===== config.mk =====
export PLATFORM = asap7
export DESIGN_NAME = uart_tx_serializer
export DESIGN_NICKNAME = d
export VERILOG_FILES = /design/src/rtl/uart_tx_serializer.sv
export SDC_FILE = /design/constraint.sdc
export NUM_CORES = 1
export LEC_CHECK = 0
export ABC_AREA = 1
export BUFFER_PORTS_ARGS = -buffer_cell BUFx2_ASAP7_75t_R
export CORE_ASPECT_RATIO = 0.75
export CORE_MARGIN = 0.5
export CORE_UTILIZATION = 29
export CORNER = TC
export CTS_CLUSTER_DIAMETER = 10
export DETAILED_ROUTE_END_ITERATION = 16
export SLEW_MARGIN = 20
export SYNTH_ARGS = -nofsm -noshare
export SYNTH_HDL_FRONTEND = slang
export SYNTH_SLANG_ARGS = --single-unit
export TNS_END_PERCENT = 100

===== constraint.sdc =====
# times in ps, capacitances in fF
create_clock -name clk -period 335 [get_ports clk]
set_input_delay 0 -clock clk [delete_from_list [all_inputs] [get_ports clk]]
set_output_delay 0 -clock clk [all_outputs]
set_load 0.5 [all_outputs]

===== src/rtl/uart_tx_serializer.sv =====
// uart_tx_serializer: tick-paced UART transmitter, LSB first, valid/ready byte input.
// Ports: clk, clr (async high), baud_tick, tx_data/tx_valid/tx_ready, tx, busy.
// Optional parity bit: define UART_TX_PARITY_EN (sense from PARITY_ODD).
module uart_tx_serializer #(
    parameter int DATA_BITS  = 8,
    parameter int STOP_BITS  = 1,
    parameter int PARITY_ODD = 0
) (
    input  logic                 clk,
    input  logic                 clr,
    input  logic                 baud_tick,
    input  logic [DATA_BITS-1:0] tx_data,
    input  logic                 tx_valid,
    output logic                 tx_ready,
    output logic                 tx,
    output logic                 busy
);

    localparam int CW = 4;

    localparam logic [2:0] IDLE   = 3'd0;
    localparam logic [2:0] SYNC   = 3'd1;
    localparam logic [2:0] START  = 3'd2;
    localparam logic [2:0] DATA   = 3'd3;
`ifdef UART_TX_PARITY_EN
    localparam logic [2:0] PARITY = 3'd4;
`endif
    localparam logic [2:0] STOP   = 3'd5;

    localparam logic [CW-1:0] DATA_LAST = CW'(DATA_BITS - 1);
    localparam logic [CW-1:0] STOP_LAST = CW'(STOP_BITS - 1);

    logic [2:0]           state;
    logic [DATA_BITS-1:0] shift_q;
    logic [CW-1:0]        cnt_q;
`ifdef UART_TX_PARITY_EN
    logic                 par_q;
`endif

    assign tx_ready = (state == IDLE);
    assign busy     = !tx_ready;

    always_ff @(posedge clk or posedge clr) begin
        if (clr) begin
            state   <= IDLE;
            tx      <= 1'b1;
            shift_q <= '0;
            cnt_q   <= '0;
`ifdef UART_TX_PARITY_EN
            par_q   <= 1'b0;
`endif
        end else begin
            unique case (state)
                IDLE: begin
                    tx <= 1'b1;
                    // A tick in the accept cycle is deliberately ignored;
                    // SYNC aligns the start bit to a full tick period.
                    if (tx_valid) begin
                        shift_q <= tx_data;
                        cnt_q   <= '0;
`ifdef UART_TX_PARITY_EN
                        par_q   <= (^tx_data) ^ 1'(PARITY_ODD);
`endif
                        state   <= SYNC;
                    end
                end
                SYNC: begin
                    if (baud_tick) begin
                        tx    <= 1'b0;
                        state <= START;
                    end
                end
                START: begin
                    if (baud_tick) begin
                        tx      <= shift_q[0];
                        shift_q <= shift_q >> 1;
                        cnt_q   <= '0;
                        state   <= DATA;
                    end
                end
                DATA: begin
                    if (baud_tick) begin
                        if (cnt_q == DATA_LAST) begin
`ifdef UART_TX_PARITY_EN
                            tx    <= par_q;
                            state <= PARITY;
`else
                            tx    <= 1'b1;
                            cnt_q <= '0;
                            state <= STOP;
`endif
                        end else begin
                            tx      <= shift_q[0];
                            shift_q <= shift_q >> 1;
                            cnt_q   <= cnt_q + 1'b1;
                        end
                    end
                end
`ifdef UART_TX_PARITY_EN
                PARITY: begin
                    if (baud_tick) begin
                        tx    <= 1'b1;
                        cnt_q <= '0;
                        state <= STOP;
                    end
                end
`endif
                STOP: begin
                    if (baud_tick) begin
                        if (cnt_q == STOP_LAST) begin
                            state <= IDLE;
                        end else begin
                            cnt_q <= cnt_q + 1'b1;
                        end
                    end
                end
                default: begin
                    tx    <= 1'b1;
                    state <= IDLE;
                end
            endcase
        end
    end

endmodule


======== Yosys cells after proc, flatten, opt, wreduce, memory -nomap -nowiden ========
Index checks and enable logic that the tools add are counted.
operators by class
  add/subtract/negate cells ............... 1
  eq/ne operators ......................... 14
  mux-type cells .......................... 25
  bitwise gates (word level) .............. 1
  reduce and logical (&&, ||, !) cells .... 9
operators with widths
  cell                 count
  $mux 8               4
  $mux 4               6
  $pmux 8 s3           1
  $mux 3               7
  $ne 2x2->1 const B   9
  $pmux 4 s4           1
  $pmux 3 s5           1
  $reduce_and 7->1     1
  $eq 3x2->1 const B   2
  $reduce_and 6->1     1
  $reduce_and 5->1     1
  $add 4x1->4 const B  1
  $eq 4x3->1 const B   1
  $logic_not 4->1      1
  $mux 1               4
  $pmux 1 s4           1
  $reduce_and 4->1     1
  $reduce_bool 4->1    1
  $eq 3x1->1 const B   1
  $eq 3x3->1 const B   1
  $logic_not 3->1      1
  $reduce_bool 3->1    1
  $logic_not 1->1      1
  $not 1->1            1
storage, ports and cells
  register bits ........................... 16
  bits of input ports ..................... 12
  output and inout bits ................... 3
  word-level logic and storage cells ...... 54

======== Depth between registers and ports, before layout ========
Gate-level depths: netlist (run 1).
  word-level depth ........................ 4
  depth in mapped cells ................... 9
  mapped depth without buffers ............ 8

======== Worst setup path before layout (run 1) ========
No wires, ideal clock.
  path type ............................... flip-flop to flip-flop
  start point ............................. register state[1]
  end point ............................... register shift_q[0]
  arrival time ............................ 237.6 ps
  setup slack ............................. 74.6 ps
  cell stages (with the launch flop) ...... 10
  path buffers ............................ 2
  period minus slack after synthesis ...... 260.4 ps
  cells stage by stage .................... DFFASRHQNx1 BUFx12f INVx8 NAND2x2 NOR2x2 NAND2x2 NAND2x2 OR2x2 BUFx6f OAI21x1
between the ends
  word-level cells in the longest chain between the ends .. 3
RTL lines
  element                                                           line  source
  start: declaration                                                33    logic [2:0] state;
  start signal: assignment                                          45    state <= IDLE;
  start signal: assignment                                          64    state <= SYNC;
  start signal: assignment                                          70    state <= START;
  $eq 3x2->1 / $logic_not 3->1 (equally long branches)              53    unique case (state)
  $ne 2x2->1 (no line) / $reduce_bool 3->1 (equally long branches)  --
  $reduce_and 5->1 (no line)                                        --
  end signal: assignment                                            59    shift_q <= tx_data;
  end signal: assignment                                            76    shift_q <= shift_q >> 1;
  end signal: assignment                                            94    shift_q <= shift_q >> 1;
  end: declaration                                                  34    logic [DATA_BITS-1:0] shift_q;
Several ways; a longest one is shown, not always the timed one.
A chain may end at the register's enable or synchronous reset.

======== Final worst setup path (run 1) ========
  start point ............................. register state[2]
  end point ............................... register cnt_q[3]
between the ends
  word-level cells in the longest chain between the ends .. 3
RTL lines
  element                                                           line  source
  $eq 3x3->1, or another cell as far along                          53
  $ne 2x2->1 (no line) / $reduce_bool 4->1 (equally long branches)  --
  $reduce_and 6->1 (no line)                                        --
  end signal: assignment                                            95    cnt_q <= cnt_q + 1'b1;
  end signal: assignment                                            113   cnt_q <= cnt_q + 1'b1;
  end: declaration                                                  35    logic [CW-1:0] cnt_q;
Several ways; a longest one is shown, not always the timed one.

==> results of run 1 <==
[cell families after synthesis]
logic type	count (synthesis)	synth area share [%]
AO/OA/AOI/OAI	39	22.0
AND/OR/NAND/NOR	66	35.3
buffers and inverters	31	11.2
other	1	0.219
flip-flops	16	30.4
XOR/XNOR	1	0.803
[synthesized netlist by cell type, drive strengths merged]
cell type,instances
AND2,1
OAI22,1
AOI21,6
INV,25
OA21,2
AO21,7
NAND3,6
BUF,6
DFFASRHQN,16
AND3,2
NAND2,20
OAI21,22
NOR2,30
OR2,1
XOR2,1
NOR3,6
AOI211,1
TIEHI,1
[flip-flops by register name, indices dropped and copies added, names as in the netlist]
register and count:
tx 1, cnt_q 4, shift_q 8, state 3
[final cells by class]
class,instances,area (um^2),area share [%]
tap,52,1.52,6.36
timing repair buffer,30,2.26,9.49
clock buffer,4,0.394,1.65
sequential,16,6.07,25.5
inverter,25,1.27,5.32
multi-input combinational,106,11.6,48.8
tie,16,0.700,2.94
[repair_timing]
action,in CTS,in global routing
hold endpoints to repair,23,0
hold buffers,11,0
setup buffers,0,0
[how the worst max path moves through the flow]
stage / start / endpoint / cells after the start
4_1_cts: state[2] / cnt_q[3] / 6
3_5_place_dp: state[2] / cnt_q[3] / 6
3_3_place_gp: state[2] / cnt_q[3] / 6
5_1_grt: state[2] / cnt_q[3] / 6
2_1_floorplan: state[1] / shift_q[0] / 9
6_report: state[2] / cnt_q[3] / 6
[critical path: cells and delay by family (launching register included)]
family / cells / cell delay, ps
AO/OA/AOI/OAI: 2 / 36
flip-flops: 1 / 101
AND/OR/NAND/NOR: 3 / 116
buffers and inverters: 1 / 33
[per-stage QoR]
stage / cell area [um^2] / hold slack, ps / cells / utilization [%]
floorplan: 20.6 / 8.62 / 169 / -
global placement: 22.6 / 28.2 / 234 / 33.9
detailed placement: 22.6 / 29.1 / 234 / 33.9
CTS: 23.8 / 0.977 / 249 / 35.7
global route: 23.8 / 2.51 / 249 / 35.7
finish: 23.8 / 2.55 / 249 / 35.7
[layer usage]
layer	GRT usage, %	share of wire, %
M7	0	0
M6	0	0
M5	0.842	0.94
M4	1.83	6.0
M3	8.64	42
M2	12.7	50
[where the power goes]
| part | internal [uW] | total, uW | switching (uW) |
|---|---|---|---|
| Combinational | 121 | 336 | 215 |
| Clock | 19.2 | 38.0 | 18.8 |
| Sequential | 96.6 | 120 | 23.3 |
| Total | 237 | 494 | 257 |
==> impl_metrics.toml, run 1 <==
[floorplan]
dieArea_um2 = 86.6
fp.dieH_um = 8.19
die_x_um = 10.6
initial_utilization_pct = 29.9
rows = 26
core-area_um2 = 66.7
io_pins = 15

[logic_synthesis]
yosysTopAreaCellShare_pct = 30.4
seq_area_frac_synth_pct = 30.4
synth.distinct_cells = 26
synth_area_um2 = 20.0
syn_avg_cell_area_um2 = 0.130
syn_inst = 154
ys_seq_elements = 16
yosys.area.top_type = "DFFASRHQNx1"
ys_warn_count = 1
ys_top_cells_by_area = "DFFASRHQNx1, OAI21x1, NOR2x1, NAND2x1, NAND3x1"

[worst_setup_path]
reg2reg_to = "cnt_q[3]"
cp.arrival_ps = 332
cp_max_fo = 7
required_ps = 379
slowest_stage = "DFFASRHQNx1"
path_cells = "NAND2x1, NOR3x1, NOR2x2, INVx1, OAI21x1, OAI21x1"
reg2reg_setup_slack_ps = 47
cp-start-kind = "flip-flop"
r2r-start = "state[2]"
cpPeakStageDelay_ps = 101
path_class = "reg2reg"
worstSetupEndpointType = "flip-flop"
critPathMostFrequentCell = "OAI21x1"
reg2reg_depth = 6

[sta]
setup_tns_ps = 0
setup_viol = 0
max_freq_ghz = 3.48
setup_ws_ps = 47.4
grt_setup_unrepaired = "false"
min_period_ps = 288
skew_ps = 3.98
drv_slew = 0
hold_viol_final = 0
final.period_utilization_pct = 85.8
tightest_slew_ps = 152
slew_headroom_pct = 52.6

[cts]
cts_resized = 0
cts-root-buf = "BUFx2"
clock_latency_ps = 45
cts_buffer_depth = 2
clk_pin_slew_ps = 31
cts_sinks = 16
h-tree-depth = 1
cts_tree = "done"
cts_inserted_buffers = 3

[global_routing]
grt_pass1_wl_um = 543
grt_util_all_layers_pct = 4.92
gr-total-overflow = 0
grt_pass1_vias = 1244
grt_max_degree = 17

[placement]
place.gp.congestion = 0.524
dp_slack_ps = 49.1
dpl.hpwl_um = 250
numPortBuffers = 14

[finish]
diodes = 0
syn2layout_area_growth_pct = 19.3
nets = 210
layout_common_cells = "BUFx2, NOR2x1, OAI21x1"
final_common_cell = "BUFx2"
final_layout_size_suffix_gt1_share_pct = 25.4
nFillCells = 344

[route]
dr_wl_m4_um = 19
viasPerCell = 5.34
routedWlPerCell_um = 1.28
drtIter0Drc = 22
postRouteAntennaNets = 0
drt_wl_total_um = 318
first_pass_iters = 2
drt-m2-wl_um = 159
m3_length_um = 135
drc_errors = 0
vias = 1329

[worst_hold_path]
hold_path_depth = 5
hold_path.class = "in2reg"
hp-start = "tx_data[6]"
hold_end = "shift_q[6]"

[power_and_ir_drop]
powerDensity_nw_per_um2 = 20700
finalPower_uw = 494
vdd_drop_max_v = 0.00415
leakagePower_uw = 0.0145

[run_status]
status = "completed"

[run]
drv_cap = 0
Note: power is estimated with default switching activity, not from simulation.
==> inputs of run 2 (changes only) <==
- BUFFER_PORTS_ARGS: -buffer_cell BUFx2_ASAP7_75t_R -> default
- DONT_BUFFER_PORTS: default -> 1
- clock period: 335 -> 320 ps (I/O delays scaled with it)
==> run 2 against run 1 <==
Die area unchanged. Largest cell class unchanged. Sequential power up 5%. Clock power up 7.9%. Critical path depth up 2. Highest routed layer unchanged. Maximum frequency down 3.5%. Non-clock buffer count up 5. The flow now finishes with violations (hold timing). Sequential share of layout area down 0.38 points. Flip-flop and latch count unchanged. First-iteration DRC count down 32%. Wire length up 5.7%. Combinational power up 7.1%. Setup slack worse by 25 ps.
==> impl_metrics.toml, run 2 (same netlist as run 1, synthesis figures left out) <==
[finish]
reg_top3 = "shift_q x8, cnt_q x4, state x3"
largest_register = "shift_q"
final_layout_size_suffix_gt1_share_pct = 27.2
syn2layout_area_growth_pct = 21.1
layout_common_cells = "BUFx2, NOR2x1, OAI21x1"
nFillCells = 336
fin_util_pct = 36.3
multiInputGateArea_um2 = 11.6
diodes = 0
final_common_cell = "BUFx2"
area.sequential_um2 = 6.07
largest_reg_flops = 8
nets = 215

[sta]
slew_headroom_pct = 70.6
max_freq_ghz = 3.36
setup_ws_ps = 22.1
tightest_slew_ps = 94.2
setup_tns_ps = 0
final.period_utilization_pct = 93.1
grt_setup_unrepaired = "false"
hold_viol_final = 1
drv_slew = 0
hold_slack_ps = -0.814
skew_ps = 4.54
min_period_ps = 298
setup_viol = 0

[power_and_ir_drop]
clkPwrFrac_pct = 7.8
p_int_uw = 255
swShare_pct = 51.7
p_seq_share_pct = 23.9
leakagePower_uw = 0.0148
powerDensity_nw_per_um2 = 21800
power_switching_uw = 272
vdd_drop_max_v = 0.00492
comb_power_share_pct = 68.3

[global_routing]
gr-total-overflow = 0
grt_pass1_wl_um = 571
grt_pass1_vias = 1250
grt_util_all_layers_pct = 5.23
grt_max_degree = 16

[worst_setup_path]
required_ps = 347
cpPeakStageDelay_ps = 101
critical_path_buf_inv_count = 4
cp_max_fo = 15
slowest_stage = "DFFASRHQNx1"
cp_top_family = "buffers and inverters"
cp.arrival_ps = 325
worstSetupEndpointType = "flip-flop"
path_class = "reg2reg"
critPathMostFrequentCell = "BUFx2"
path_cells = "INVx3, NOR2x2, BUFx3, NOR2x1, BUFx2, AO21x1, BUFx2, OAI21x1"
cp-start-kind = "flip-flop"

[cts]
cts_buffer_depth = 2
clock_latency_ps = 46
cts_sinks = 16
clk_pin_slew_ps = 33
cts_inserted_buffers = 3
postCtsSetupBuffers = 0
h-tree-depth = 1
cts-root-buf = "BUFx2"
cts_tree = "done"

[placement]
numPortBuffers = 0
dp_slack_ps = 33.6
dpl.hpwl_um = 244
place.gp.congestion = 0.505

[floorplan]
fp.dieH_um = 8.19
die_x_um = 10.6
core-area_um2 = 66.7
initial_utilization_pct = 29.9
io_pins = 15
dieArea_um2 = 86.6
rows = 26

[route]
drc_errors = 0
routedWlPerCell_um = 1.32
vias = 1370
viasPerCell = 5.39
drt_wl_total_um = 336
first_pass_iters = 2
drtIter0Drc = 15
postRouteAntennaNets = 0

[run_status]
status = "finished with violations"
violations = "hold timing"

[worst_hold_path]
hold_path.class = "in2async"

[run]
drv_cap = 0
==> run 2: repair_timing <==
item	CTS	global route
endpoints found under the hold margin	32	3
gates resized for setup	0	0
hold buffers	27	3
setup endpoints to repair	0	0
==> run 2: final cells by class <==
cell class	count	area share, %
Multi-Input combinational cell	106	48.0
Sequential cell	16	25.1
Timing Repair Buffer	35	10.8
Tap cell	52	6.27
Inverter	25	5.24
Tie cell	16	2.89
Clock buffer	4	1.63
==> run 2: worst register-to-register path: stages (launching register included) <==
cell and delay, ps:
DFFASRHQNx1 101, INVx3 32, NOR2x2 18, BUFx3 36, NOR2x1 20, BUFx2 21, AO21x1 21, BUFx2 20
OAI21x1 11
==> run 2: final timing paths <==
path	from	endpoint	slack, ps	cells after the start
setup / recovery	state[2]	shift_q[6]	22	8
hold / removal	clr	tx	-0.8	5
setup reg to reg	state[2]	shift_q[6]	22	8
hold reg to reg	shift_q[0]	shift_q[0]	65	3
max in group asynchronous	clr	shift_q[0]	280	5
min in group clk	tx_valid	cnt_q[2]	0.8	4
==> run 2: power by group through the flow <==
stage               sequential, uW  combinational (uW)  clock (uW)
global route                   128                 380        43.2
floorplan                      119                 340           0
global placement               128                 341           0
CTS                            126                 362        41.1
finish                         126                 360        41.0
detailed placement             128                 342           0
==> run 2: per-layer routing <==
layer  wire length, um  global-route usage [%]  part of all wire, %  vias to the layer above
M7                   0                       0                    0                        -
M6                   0                       0                    0                        0
M5                   3                   0.892                 0.89                        0
M4                  25                    1.78                  7.4                        4
M3                 142                    9.04                   42                       58
M2                 164                    13.9                   49                      744
M1                   -                       -                    -                      564
==> run 2: per-stage QoR <==
| stage | power [uW] | cells | cell area (um^2) | hold WS, ps |
|---|---|---|---|---|
| global route | 551 | 254 | 24.2 | 0.0193 |
| finish | 527 | 254 | 24.2 | -0.814 |
| CTS | 529 | 251 | 24.0 | 0.0356 |
| global placement | 469 | 220 | 21.6 | 9.07 |
| detailed placement | 470 | 220 | 21.6 | 9.58 |
| floorplan | 459 | 169 | 20.6 | 8.62 |
